--- config.mk ---
export PLATFORM = ihp-sg13g2
export DESIGN_NAME = multicycle_controller
export DESIGN_NICKNAME = d
export VERILOG_FILES = /design/src/rtl/rv_ctrl_pkg.sv /design/src/rtl/alu_decoder.sv /design/src/rtl/multicycle_controller.sv
export SDC_FILE = /design/constraint.sdc
export NUM_CORES = 1
export LEC_CHECK = 0
export BUFFER_PORTS_ARGS = -buffer_cell sg13g2_buf_2
export CORE_ASPECT_RATIO = 0.8
export CORE_MARGIN = 25
export CORE_UTILIZATION = 30
export DETAILED_ROUTE_END_ITERATION = 12
export PLACE_DENSITY_LB_ADDON = 0.15
export SKIP_LAST_GASP = 1
export SYNTH_ARGS = -nofsm -noshare
export SYNTH_HDL_FRONTEND = slang
export SYNTH_SLANG_ARGS = --single-unit
--- constraint.sdc ---
create_clock -name clk -period 0.8 [get_ports clk]
set_input_delay 0.04 -clock clk [delete_from_list [all_inputs] [get_ports clk]]
set_output_delay 0.04 -clock clk [all_outputs]
set_load 0.03 [all_outputs]
--- src/rtl/rv_ctrl_pkg.sv ---
// Shared encodings and decode helpers for the multicycle RV32I control path.
package rv_ctrl_pkg;

  typedef enum logic [3:0] {
    StFetch    = 4'd0,
    StDecode   = 4'd1,
    StMemAdr   = 4'd2,
    StMemRead  = 4'd3,
    StMemWb    = 4'd4,
    StMemWrite = 4'd5,
    StExecR    = 4'd6,
    StExecI    = 4'd7,
    StAluWb    = 4'd8,
    StBranch   = 4'd9,
    StJal      = 4'd10,
    StJalr     = 4'd11,
    StJalrLink = 4'd12,
    StLui      = 4'd13,
    StAuipc    = 4'd14,
    StTrap     = 4'd15
  } state_e;

  localparam logic [6:0] OpLoad   = 7'b0000011;
  localparam logic [6:0] OpStore  = 7'b0100011;
  localparam logic [6:0] OpR      = 7'b0110011;
  localparam logic [6:0] OpI      = 7'b0010011;
  localparam logic [6:0] OpBranch = 7'b1100011;
  localparam logic [6:0] OpJal    = 7'b1101111;
  localparam logic [6:0] OpJalr   = 7'b1100111;
  localparam logic [6:0] OpLui    = 7'b0110111;
  localparam logic [6:0] OpAuipc  = 7'b0010111;

  localparam logic [3:0] AluAdd  = 4'd0;
  localparam logic [3:0] AluSub  = 4'd1;
  localparam logic [3:0] AluAnd  = 4'd2;
  localparam logic [3:0] AluOr   = 4'd3;
  localparam logic [3:0] AluXor  = 4'd4;
  localparam logic [3:0] AluSlt  = 4'd5;
  localparam logic [3:0] AluSltu = 4'd6;
  localparam logic [3:0] AluSll  = 4'd7;
  localparam logic [3:0] AluSrl  = 4'd8;
  localparam logic [3:0] AluSra  = 4'd9;

  localparam logic [2:0] ImmI = 3'b000;
  localparam logic [2:0] ImmS = 3'b001;
  localparam logic [2:0] ImmB = 3'b010;
  localparam logic [2:0] ImmU = 3'b011;
  localparam logic [2:0] ImmJ = 3'b100;

  localparam logic [1:0] SrcAPc    = 2'b00;
  localparam logic [1:0] SrcAOldPc = 2'b01;
  localparam logic [1:0] SrcARs1   = 2'b10;
  localparam logic [1:0] SrcAZero  = 2'b11;

  localparam logic [1:0] SrcBRs2  = 2'b00;
  localparam logic [1:0] SrcBImm  = 2'b01;
  localparam logic [1:0] SrcBFour = 2'b10;

  localparam logic [1:0] ResAluOut    = 2'b00;
  localparam logic [1:0] ResData      = 2'b01;
  localparam logic [1:0] ResAluResult = 2'b10;

  function automatic logic [2:0] imm_src_of(input logic [6:0] op);
    logic [2:0] imm;
    imm = ImmI;
    case (op)
      OpStore:        imm = ImmS;
      OpBranch:       imm = ImmB;
      OpLui, OpAuipc: imm = ImmU;
      OpJal:          imm = ImmJ;
      default:        imm = ImmI;
    endcase
    return imm;
  endfunction

  // funct3 010/011 are unused in the branch opcode space.
  function automatic logic branch_f3_legal(input logic [2:0] f3);
    return (f3 != 3'b010) && (f3 != 3'b011);
  endfunction

  function automatic state_e decode_next(input logic [6:0] op, input logic [2:0] f3);
    state_e nxt;
    nxt = StTrap;
    case (op)
      OpLoad, OpStore: nxt = StMemAdr;
      OpR:             nxt = StExecR;
      OpI:             nxt = StExecI;
      OpBranch:        nxt = branch_f3_legal(f3) ? StBranch : StTrap;
      OpJal:           nxt = StJal;
      OpJalr:          nxt = StJalr;
      OpLui:           nxt = StLui;
      OpAuipc:         nxt = StAuipc;
      default:         nxt = StTrap;
    endcase
    return nxt;
  endfunction

endpackage

--- src/rtl/alu_decoder.sv ---
// Maps {opcode, funct3, funct7b5} to the ALU operation for R- and I-type arithmetic.
module alu_decoder
  import rv_ctrl_pkg::*;
(
  input  logic [6:0] opcode_i,
  input  logic [2:0] funct3_i,
  input  logic       funct7b5_i,
  output logic [3:0] alu_ctrl_o
);

  logic is_r;
  logic is_arith;

  assign is_r     = (opcode_i == OpR);
  assign is_arith = is_r || (opcode_i == OpI);

  always_comb begin
    alu_ctrl_o = AluAdd;
    if (is_arith) begin
      unique case (funct3_i)
        // Immediate forms have no SUB; bit 30 belongs to the immediate there.
        3'b000: alu_ctrl_o = (is_r && funct7b5_i) ? AluSub : AluAdd;
        3'b001: alu_ctrl_o = AluSll;
        3'b010: alu_ctrl_o = AluSlt;
        3'b011: alu_ctrl_o = AluSltu;
        3'b100: alu_ctrl_o = AluXor;
        3'b101: alu_ctrl_o = funct7b5_i ? AluSra : AluSrl;
        3'b110: alu_ctrl_o = AluOr;
        3'b111: alu_ctrl_o = AluAnd;
      endcase
    end
  end

endmodule

--- src/rtl/multicycle_controller.sv ---
// Multicycle RV32I control FSM with req/ready memory handshake, optional timeout and trap state.
module multicycle_controller
  import rv_ctrl_pkg::*;
#(
  parameter int unsigned MEM_TIMEOUT = 0,
  parameter int unsigned CNT_W       = 8
) (
  input  logic       clk,
  input  logic       reset,
  input  logic [6:0] opcode,
  input  logic [2:0] funct3,
  input  logic       funct7b5,
  input  logic       zero,
  input  logic       neg,
  input  logic       ovf,
  input  logic       carry,
  input  logic       mem_ready,
  output logic       mem_req,
  output logic       AdrSrc,
  output logic [2:0] ImmSrc,
  output logic [1:0] ALUSrcA,
  output logic [1:0] ALUSrcB,
  output logic [3:0] ALUControl,
  output logic [1:0] ResultSrc,
  output logic       IRWrite,
  output logic       PCWrite,
  output logic       RegWrite,
  output logic       MemWrite,
  output logic       trap,
  output logic [3:0] state_dbg
);

  state_e           state_q, state_d;
  logic [CNT_W-1:0] cnt_q, cnt_d;
  logic [3:0]       dec_alu;
  logic             br_taken;
  logic             timeout_hit;

  logic       mem_req_c, adr_src_c, ir_write_c, pc_write_c, reg_write_c, mem_write_c;
  logic [1:0] src_a_c, src_b_c, res_src_c;
  logic [3:0] alu_ctrl_c;

  alu_decoder u_alu_decoder (
    .opcode_i   (opcode),
    .funct3_i   (funct3),
    .funct7b5_i (funct7b5),
    .alu_ctrl_o (dec_alu)
  );

  always_comb begin
    br_taken = 1'b0;
    case (funct3)
      3'b000:  br_taken = zero;
      3'b001:  br_taken = !zero;
      3'b100:  br_taken = neg ^ ovf;
      3'b101:  br_taken = !(neg ^ ovf);
      3'b110:  br_taken = !carry;
      3'b111:  br_taken = carry;
      default: br_taken = 1'b0;
    endcase
  end

  always_ff @(posedge clk) begin
    if (!reset) begin
      state_q <= StFetch;
      cnt_q   <= '0;
    end else begin
      state_q <= state_d;
      cnt_q   <= cnt_d;
    end
  end

  always_comb begin
    state_d     = state_q;
    mem_req_c   = 1'b0;
    adr_src_c   = 1'b0;
    src_a_c     = SrcAPc;
    src_b_c     = SrcBRs2;
    alu_ctrl_c  = AluAdd;
    res_src_c   = ResAluOut;
    ir_write_c  = 1'b0;
    pc_write_c  = 1'b0;
    reg_write_c = 1'b0;
    mem_write_c = 1'b0;

    unique case (state_q)
      StFetch: begin
        mem_req_c = 1'b1;
        src_b_c   = SrcBFour;
        res_src_c = ResAluResult;
        if (mem_ready) begin
          ir_write_c = 1'b1;
          pc_write_c = 1'b1;
          state_d    = StDecode;
        end
      end
      StDecode: begin
        src_a_c = SrcAOldPc;
        src_b_c = SrcBImm;
        state_d = decode_next(opcode, funct3);
      end
      StMemAdr: begin
        src_a_c = SrcARs1;
        src_b_c = SrcBImm;
        state_d = (opcode == OpLoad) ? StMemRead : StMemWrite;
      end
      StMemRead: begin
        mem_req_c = 1'b1;
        adr_src_c = 1'b1;
        if (mem_ready) state_d = StMemWb;
      end
      StMemWb: begin
        res_src_c   = ResData;
        reg_write_c = 1'b1;
        state_d     = StFetch;
      end
      StMemWrite: begin
        mem_req_c   = 1'b1;
        mem_write_c = 1'b1;
        adr_src_c   = 1'b1;
        if (mem_ready) state_d = StFetch;
      end
      StExecR: begin
        src_a_c    = SrcARs1;
        src_b_c    = SrcBRs2;
        alu_ctrl_c = dec_alu;
        state_d    = StAluWb;
      end
      StExecI: begin
        src_a_c    = SrcARs1;
        src_b_c    = SrcBImm;
        alu_ctrl_c = dec_alu;
        state_d    = StAluWb;
      end
      StAluWb: begin
        res_src_c   = ResAluOut;
        reg_write_c = 1'b1;
        state_d     = StFetch;
      end
      StBranch: begin
        src_a_c    = SrcARs1;
        src_b_c    = SrcBRs2;
        alu_ctrl_c = AluSub;
        res_src_c  = ResAluOut;
        pc_write_c = br_taken;
        state_d    = StFetch;
      end
      StJal: begin
        src_a_c    = SrcAOldPc;
        src_b_c    = SrcBFour;
        res_src_c  = ResAluOut;
        pc_write_c = 1'b1;
        state_d    = StAluWb;
      end
      StJalr: begin
        src_a_c    = SrcARs1;
        src_b_c    = SrcBImm;
        res_src_c  = ResAluResult;
        pc_write_c = 1'b1;
        state_d    = StJalrLink;
      end
      StJalrLink: begin
        // Link value OldPC+4 lands in ALUOut for the following write-back.
        src_a_c = SrcAOldPc;
        src_b_c = SrcBFour;
        state_d = StAluWb;
      end
      StLui: begin
        src_a_c = SrcAZero;
        src_b_c = SrcBImm;
        state_d = StAluWb;
      end
      StAuipc: begin
        src_a_c = SrcAOldPc;
        src_b_c = SrcBImm;
        state_d = StAluWb;
      end
      StTrap: begin
        state_d = StTrap;
      end
    endcase

    // A ready arriving in the final allowed wait cycle still completes the access.
    timeout_hit = (MEM_TIMEOUT != 0) && mem_req_c && !mem_ready
                  && (cnt_q == CNT_W'(MEM_TIMEOUT));
    if (timeout_hit) state_d = StTrap;
  end

  always_comb begin
    cnt_d = '0;
    if ((MEM_TIMEOUT != 0) && mem_req_c && !mem_ready && (state_d == state_q)) begin
      cnt_d = cnt_q + CNT_W'(1);
    end
  end

  assign mem_req    = reset & mem_req_c;
  assign AdrSrc     = reset & adr_src_c;
  assign ImmSrc     = reset ? imm_src_of(opcode) : 3'b000;
  assign ALUSrcA    = reset ? src_a_c : 2'b00;
  assign ALUSrcB    = reset ? src_b_c : 2'b00;
  assign ALUControl = reset ? alu_ctrl_c : 4'd0;
  assign ResultSrc  = reset ? res_src_c : 2'b00;
  assign IRWrite    = reset & ir_write_c;
  assign PCWrite    = reset & pc_write_c;
  assign RegWrite   = reset & reg_write_c;
  assign MemWrite   = reset & mem_write_c;
  assign trap       = reset & (state_q == StTrap);
  assign state_dbg  = reset ? state_q : 4'd0;

endmodule
==> flow_metrics.tcl, run 1 <==
set metrics [dict create \
    status "complete, but fails checks" \
    violations "setup timing" \
    cp.required_ns 0.76 \
    grt_max_degree 9 \
    powerDensity_mw_per_mm2 1170 \
    path_class "flip-flop to output port" \
    power_uw 3990 \
    dpl_worst_slack_ns -0.149 \
    clock-sinks 4 \
    grt_pass1_wl_mm 10.2 \
    period_minus_slack_ns 1.07 \
    clock-root-buffer "buf_4" \
    final_common_cell "buf_1" \
    grt_overflow 0 \
    rrSetupSlack_ns -0.20 \
    syn_inst 157 \
    start_util 0.313 \
    place_inst 259 \
    tightest_slew_ns 0.174 \
    synth.distinct_cells 32 \
    dr.first_iter.drc_count 87 \
    reg_top3 "state_q (4)" \
    crit_path_cell_trace "and2_2, nand2_2, or4_1, buf_2, nor3_2, buf_8" \
    path_clk_slew_ns 0.03 \
    clk_path_buf_depth 2 \
    hold_viol 0 \
    final_cell_mix "66 x buf_1, 35 x buf_2, 28 x buf_8, 15 x nor2_1, 11 x o21ai_1" \
    io_pins 42 \
    cp-start-kind "flip-flop" \
    max_stage_delay_ns 0.21 \
    cts_buffers 3 \
    grt_pass1_vias 1580 \
    multi_input_area_sq_mm 0.00142 \
    hp-start "reset" \
    fin_crit_sh 1.34 \
    min_path_cells 4 \
    dr.pass1.iters 4 \
    endpoint_kind "output port" \
    cp_slowest_cell "dfrbpq_2" \
    die_w_microns 133 \
    cts_tree "built" \
    drcViolationCount 0 \
    synth_seq_cells 4 \
    nWellTaps 0 \
    synth_area_per_cell_sq_um 10.5 \
    clkLatencyLatePin_ns 0.16 \
    fin_ws_ns -0.268 \
    drv_fanout 0 \
    p_leak_uw 0.152 \
    final_antenna_net_count 0 \
    vias 1539 \
    fmax_mhz 936 \
    cap_violations 0 \
    worst-path-max-fanout 4 \
    critical_path_arrival_ns 1.03 \
    regArea_sq_um 203 \
    die_h_microns 116 \
    nFillCells 293 \
    finalSetupTns_ns -4.40 \
    hold_end "state_q[1]" \
    fin_nets 307 \
    top_register "state_q" \
    yosysSeqAreaShare 0.119 \
    r2r-end "state_q[2]" \
    worstHoldPathType "primary input to flip-flop" \
    setup_viol 24 \
    htreeDepth 1 \
    vias_per_cell 5.34 \
    finalMaxSlewViolations 0 \
    max_slew_margin 0.931 \
    rsz0062_at_grt "yes" \
    fin_util 0.646 \
    r2r_cells 7 \
    synthesis.area_sq_mm 0.00165 \
    yosysWarnings 1 \
    grt_use_total 0.0572 \
    skew_ns 0.00538 \
    drive_gt1_frac 0.396 \
    largest_register_ffs 4 \
    ir_drop_uv 19300 \
    wl_mm 6.60 \
    syn2layout_area_growth_pct 106 \
    r2r-start "state_q[1]" \
    die-area_sq_mm 0.0155 \
    n_antenna_cell 0 \
    antenna_found_initial 0 \
    wl_per_cell_microns 22.9 \
    core_area_sq_mm 0.00527 \
    io_buffers 41 \
    dp_hpwl_mm 4.94 \
    num_rows 17 \
    globalplace.congestion 0.531 \
    fin_cells 288 \
]
## per-stage QoR
step / cell area [sq um] / hold WS, ns
floorplan: 1740 / 0.131
global placement: 2540 / 0.372
detailed placement: 2540 / 0.377
CTS: 3120 / 0.221
global route: 3410 / 0.255
finish: 3410 / 0.233
## cells in the mapped netlist
master | number | area share
nand3b_1 | 3 | 0.023
nor4_2 | 1 | 0.013
nand3_1 | 4 | 0.022
buf_4 | 2 | 0.018
nor2_1 | 24 | 0.11
and2_1 | 7 | 0.038
nand4_1 | 1 | 0.0066
buf_8 | 1 | 0.014
o21ai_1 | 11 | 0.060
or2_1 | 3 | 0.016
a21o_1 | 3 | 0.023
xnor2_1 | 4 | 0.035
nor3_1 | 13 | 0.071
nor2_2 | 1 | 0.0066
a21oi_1 | 12 | 0.066
nor2b_2 | 1 | 0.0077
nor2b_1 | 4 | 0.022
nand2b_1 | 6 | 0.033
buf_2 | 4 | 0.022
a22oi_1 | 3 | 0.020
and2_2 | 1 | 0.0066
xor2_1 | 5 | 0.044
dfrbpq_1 | 4 | 0.12
inv_1 | 9 | 0.030
buf_1 | 4 | 0.018
nand2_2 | 1 | 0.0066
a221oi_1 | 5 | 0.044
or4_1 | 1 | 0.0088
or3_1 | 2 | 0.015
and3_1 | 3 | 0.023
nand2_1 | 13 | 0.057
tiehi | 1 | 0.0044
## layout make-up
| class | instances | area share |
|---|---|---|
| sequential | 4 | 0.0597 |
| tie | 4 | 0.00852 |
| inverter | 9 | 0.0165 |
| clock buffer | 4 | 0.0149 |
| timing repair buffer | 135 | 0.483 |
| multi-input combinational | 132 | 0.418 |
## critical path, delay by kind of cell (launching register included)
kind / cells / cell delay, ns
buffers and inverters: 2 / 0.21
flip-flops: 1 / 0.21
AND/OR/NAND/NOR: 4 / 0.44
## worst max path at each step
stage | from | to | slack (ns)
2_1_floorplan | state_q[1] | ALUControl[1] | -0.07
3_3_place_gp | state_q[3] | state_q[3] | -0.11
3_5_place_dp | opcode[3] | state_q[2] | -0.15
4_1_cts | state_q[2] | ALUControl[3] | -0.24
5_1_grt | state_q[2] | ALUControl[3] | -0.33
6_report | state_q[2] | ALUControl[3] | -0.27
## routing by layer
layer,wire length (microns),share of wire,vias to the layer above,track usage
Metal1,-,-,792,-
Metal2,3610,0.55,697,0.149
Metal3,2750,0.42,50,0.0854
Metal4,228,0.035,0,0.00176
Metal5,0,0,-,0
## report_power, final
part	switching, uW	total (uW)	internal [uW]
Clock	71.9	222	150
Combinational	1510	3290	1780
Sequential	69.5	477	408
Total	1660	3990	2330
## cells by family after synthesis
family / Yosys count / synth area share
other cells: 1 / 0.00440
flops: 4 / 0.119
compound gates: 34 / 0.213
buf+inv: 20 / 0.101
xor+xnor: 9 / 0.0791
simple gates: 89 / 0.484
## repair_timing
action | 4_1_cts | 5_1_grt
cloned | 0 | 0
endpoints found under the hold margin | 0 | 0
setup buffers | 22 | 8
hold buffers | 0 | 0
pin swaps | 25 | 15
endpoints found under the setup margin | 27 | 28
gates resized for setup | 63 | 34
Note: power is estimated with default switching activity, not from simulation.
==> run 2, diff against run 1 <==
- CTS_BUF_LIST: unset -> sg13g2_buf_8
==> flow_metrics.tcl, run 2 (synthesized netlist as in run 1, its figures left out) <==
set metrics [dict create \
    status "complete, but fails checks" \
    violations "setup timing" \
    antenna_found_initial 0 \
    top_register "state_q" \
    wl_mm 6.41 \
    fin_nets 302 \
    wl_metal4_microns 325 \
    grt_max_degree 9 \
    rsz0062_at_grt "yes" \
    wl_metal3_mm 2.70 \
    grt_pass1_wl_mm 9.95 \
    grt_use_total 0.0559 \
    clk_path_buf_depth 2 \
    vias_per_cell 5.37 \
    fin_crit_sh 1.26 \
    hold_viol 0 \
    skew_ns 0.00279 \
    rrSetupSlack_ns -0.17 \
    htreeDepth 1 \
    cp.required_ns 0.76 \
    reg_top3 "state_q (4)" \
    ir_drop_uv 8510 \
    max_slew_margin 0.935 \
    vias 1520 \
    cts_tree "built" \
    dpl_worst_slack_ns -0.149 \
    syn2layout_area_growth_pct 112 \
    startpoint "state_q[3]" \
    fmax_mhz 990 \
    finalMaxSlewViolations 0 \
    globalplace.congestion 0.531 \
    dp_hpwl_mm 4.94 \
    dr.pass1.iters 4 \
    fin_ws_ns -0.210 \
    critical_path_arrival_ns 0.97 \
    grt_overflow 0 \
    hold_buffers 0 \
    num_rows 17 \
    worstHoldPathType "primary input to flip-flop" \
    setup_viol 23 \
    worstSetupEndpoint "ALUControl[3]" \
    die-area_sq_mm 0.0155 \
    nWellTaps 0 \
    largest_register_ffs 4 \
    io_buffers 41 \
    powerDensity_mw_per_mm2 1210 \
    clkLatencyLatePin_ns 0.12 \
    drv_fanout 0 \
    clock-root-buffer "buf_8" \
    r2r-start "state_q[1]" \
    cap_violations 0 \
    cts_buffers 3 \
    path_class "flip-flop to output port" \
    start_util 0.313 \
    endpoint_kind "output port" \
    io_pins 42 \
    design_area_sq_mm 0.00349 \
    worst-path-max-fanout 4 \
    tightest_slew_ns 0.162 \
    period_minus_slack_ns 1.01 \
    drive_gt1_frac 0.420 \
    hp-start "mem_ready" \
    place_inst 259 \
    die_h_microns 116 \
    dr.first_iter.drc_count 71 \
    final_common_cell "buf_1" \
    fin_cells 283 \
    die_w_microns 133 \
    p_leak_uw 0.149 \
    grt_pass1_vias 1602 \
    dpl_cell_area_sq_mm 0.00254 \
    r2r-end "state_q[2]" \
    clock-sinks 4 \
    final_antenna_net_count 0 \
    r2r_cells 7 \
    cp-start-kind "flip-flop" \
    n_antenna_cell 0 \
    drcViolationCount 0 \
    final_cell_mix "57 x buf_1, 35 x buf_2, 29 x buf_8, 13 x nor2_1, 12 x nor2_2" \
    nFillCells 288 \
    path_clk_slew_ns 0.02 \
    wl_metal2_mm 3.39 \
    core_area_sq_mm 0.00527 \
    wl_per_cell_microns 22.7 \
]
## run 2: stage by stage
step           hold slack, ns   util  total power (uW)  setup TNS, ns
2_1_floorplan           0.131      -              1870         -0.478
3_3_place_gp            0.372  0.481              2640          -1.08
3_5_place_dp            0.377  0.481              2660          -1.62
4_1_cts                 0.257  0.582              3670          -2.91
5_1_grt                 0.287  0.662              4490          -4.15
6_report                0.264  0.662              4220          -2.76
## run 2: worst min path at each step
stage	to	cells past startpoint
4_1_cts	state_q[0]	4
5_1_grt	state_q[0]	4
6_report	state_q[0]	4
3_5_place_dp	ImmSrc[2]	4
2_1_floorplan	ALUControl[3]	1
3_3_place_gp	ImmSrc[2]	4
## run 2: repair_timing
item,CTS,global route
endpoints found under the hold margin,0,0
gates cloned,0,0
gates resized for setup,55,48
setup buffers,15,11
pin swaps,20,25
setup endpoints to repair,27,28
## run 2: cell type report
class                           instances  area [sq um]  area share
Clock buffer                            3          70.8      0.0203
Clock inverter                          1          5.44     0.00156
Inverter                                9          54.4      0.0156
Multi-Input combinational cell        132          1430       0.408
Sequential cell                         4           203      0.0582
Tie cell                                4          29.0     0.00831
Timing Repair Buffer                  130          1700       0.488
## run 2: critical path, stage by stage (launching register included)
cell and delay (ns):
dfrbpq_2 0.20, nand2b_1 0.11, or4_1 0.22, buf_2 0.10, nor3_2 0.10, buf_8 0.11
## run 2: report_power, final
| part | total, uW | switching (uW) | internal (uW) |
|---|---|---|---|
| Clock | 366 | 87.9 | 278 |
| Combinational | 3390 | 1510 | 1880 |
| Sequential | 472 | 63.1 | 408 |
| Total | 4220 | 1660 | 2560 |
## run 2: layer usage
layer   global-route usage  share of wire  up-vias
Metal5                   0              0        -
Metal4             0.00498          0.051        0
Metal3              0.0852           0.42       61
Metal2               0.140           0.53      672
Metal1                   -              -      787
==> run 3, diff against run 2 <==
- BUFFER_PORTS_ARGS: -buffer_cell sg13g2_buf_2 -> -buffer_cell sg13g2_buf_4
==> flow_metrics.tcl, run 3 (synthesized netlist as in run 1, its figures left out) <==
set metrics [dict create \
    status "complete, but fails checks" \
    violations "setup timing" \
    num_rows 17 \
    drcViolationCount 0 \
    max_slew_margin 0.936 \
    wl_per_cell_microns 21.3 \
    multi_input_area_sq_mm 0.00139 \
    dp_hpwl_mm 4.64 \
    holdWs_ns 0.0965 \
    globalplace.congestion 0.528 \
    drv_fanout 0 \
    power_uw 3850 \
    nFillCells 308 \
    die_w_microns 133 \
    core_area_sq_mm 0.00527 \
    p_leak_uw 0.157 \
    worstHoldPathType "primary input to flip-flop" \
    fmax_mhz 970 \
    fin_crit_sh 1.29 \
    cap_violations 0 \
    largest_register_ffs 4 \
    critical_path_arrival_ns 0.99 \
    clock-root-buffer "buf_8" \
    clkLatencyLatePin_ns 0.12 \
    drive_gt1_frac 0.393 \
    nWellTaps 0 \
    dr.pass1.iters 4 \
    start_util 0.313 \
    top_register "state_q" \
    cpMostUsedCell "buf_8" \
    powerDensity_mw_per_mm2 1190 \
    cts_tree "built" \
    grt_max_degree 9 \
    io_pins 42 \
    vias_per_cell 5.30 \
    syn2layout_area_growth_pct 95.8 \
    cts_buffers 3 \
    die_h_microns 116 \
    clk_path_buf_depth 2 \
    worst-path-max-fanout 8 \
    hold_viol 0 \
    finalSetupTns_ns -3.02 \
    endpoint_kind "output port" \
    finalMaxSlewViolations 0 \
    path_class "flip-flop to output port" \
    final_antenna_net_count 0 \
    skew_ns 0.000452 \
    cp.required_ns 0.76 \
    reg_top3 "state_q (4)" \
    dpl_cell_area_sq_mm 0.00271 \
    grt_overflow 0 \
    setup_viol 22 \
    design_area_sq_mm 0.00323 \
    cp_slowest_cell "dfrbpq_2" \
    fin_cells 267 \
    grt_pass1_wl_mm 8.58 \
    ir_drop_uv 14900 \
    path_clk_slew_ns 0.02 \
    crit_path_cell_trace "buf_1, buf_8, xor2_1, a21oi_1, nor3_2, buf_8" \
    period_minus_slack_ns 1.03 \
    antenna_found_initial 0 \
    regArea_sq_um 203 \
    max_stage_delay_ns 0.21 \
    cp-start-kind "flip-flop" \
    htreeDepth 1 \
    n_antenna_cell 0 \
    rsz0062_at_grt "yes" \
    die-area_sq_mm 0.0155 \
    dr.first_iter.drc_count 77 \
    fin_nets 286 \
    grt_pass1_vias 1405 \
    grt_use_total 0.0479 \
    io_buffers 41 \
    final_common_cell "buf_1" \
    final_cell_mix "47 x buf_1, 30 x buf_4, 25 x buf_8, 16 x nor2_1, 14 x buf_2" \
    vias 1416 \
    wl_mm 5.70 \
    fin_ws_ns -0.231 \
    place_inst 255 \
    tightest_slew_ns 0.161 \
    clock-sinks 4 \
]
run 3: cell count changes in the layout (fill, tap and decap cells not counted), moves of 2 or more:
cell / before / now
a21oi_2: 5 / 3
buf_1: 57 / 47
a21oi_1: 7 / 9
nor2_1: 13 / 16
nor2_2: 12 / 9
buf_4: 6 / 30
buf_16: 6 / 1
buf_2: 35 / 14
inv_2: 3 / 1
buf_8: 29 / 25
run 3: through the flow:
stage | worst slack, ns | utilization
6_report | -0.231 | 0.613
5_1_grt | -0.275 | 0.613
4_1_cts | -0.190 | 0.567
3_5_place_dp | -0.111 | 0.513
3_3_place_gp | -0.101 | 0.513
2_1_floorplan | -0.0745 | -
run 3: report_power, final:
part | internal (uW) | switching [uW]
Clock | 278 | 91.6
Sequential | 409 | 69.4
Combinational | 1620 | 1390
Total | 2310 | 1550
run 3: final cells by class:
cell class | count | area share
Inverter | 9 | 0.0196
Clock buffer | 3 | 0.0219
Multi-Input combinational cell | 132 | 0.431
Timing Repair Buffer | 114 | 0.454
Sequential cell | 4 | 0.0629
Tie cell | 4 | 0.00898
Clock inverter | 1 | 0.00168
run 3: layer usage:
layer / routed length (microns) / up-vias / GRT usage
Metal5: 0 / - / 0
Metal4: 80 / 0 / 0
Metal1: - / 754 / -
Metal3: 2590 / 20 / 0.0806
Metal2: 3030 / 642 / 0.114
run 3: worst max-delay path: cells and delay by family (launching register included):
| family | cells | cell delay (ns) |
|---|---|---|
| buffers and inverters | 3 | 0.30 |
| AO/OA/AOI/OAI | 1 | 0.11 |
| XOR/XNOR | 1 | 0.16 |
| AND/OR/NAND/NOR | 1 | 0.10 |
| flip-flops | 1 | 0.21 |
run 3: path summary, 6_finish.rpt:
kind                                  from         end  slack, ns  cells after the start
worst min register to register  state_q[0]  state_q[2]       0.46                      4
worst max register to register  state_q[3]  state_q[1]      -0.16                      6
worst min-delay path                 reset  state_q[2]        0.1                      3
worst max-delay path            state_q[2]  ALUSrcB[1]      -0.23                      6
run 3: repair_timing:
item | in CTS | in global routing
gates resized for setup | 32 | 29
setup endpoints to repair | 24 | 27
pin swaps | 11 | 17
setup buffers | 4 | 6
hold buffers | 0 | 0
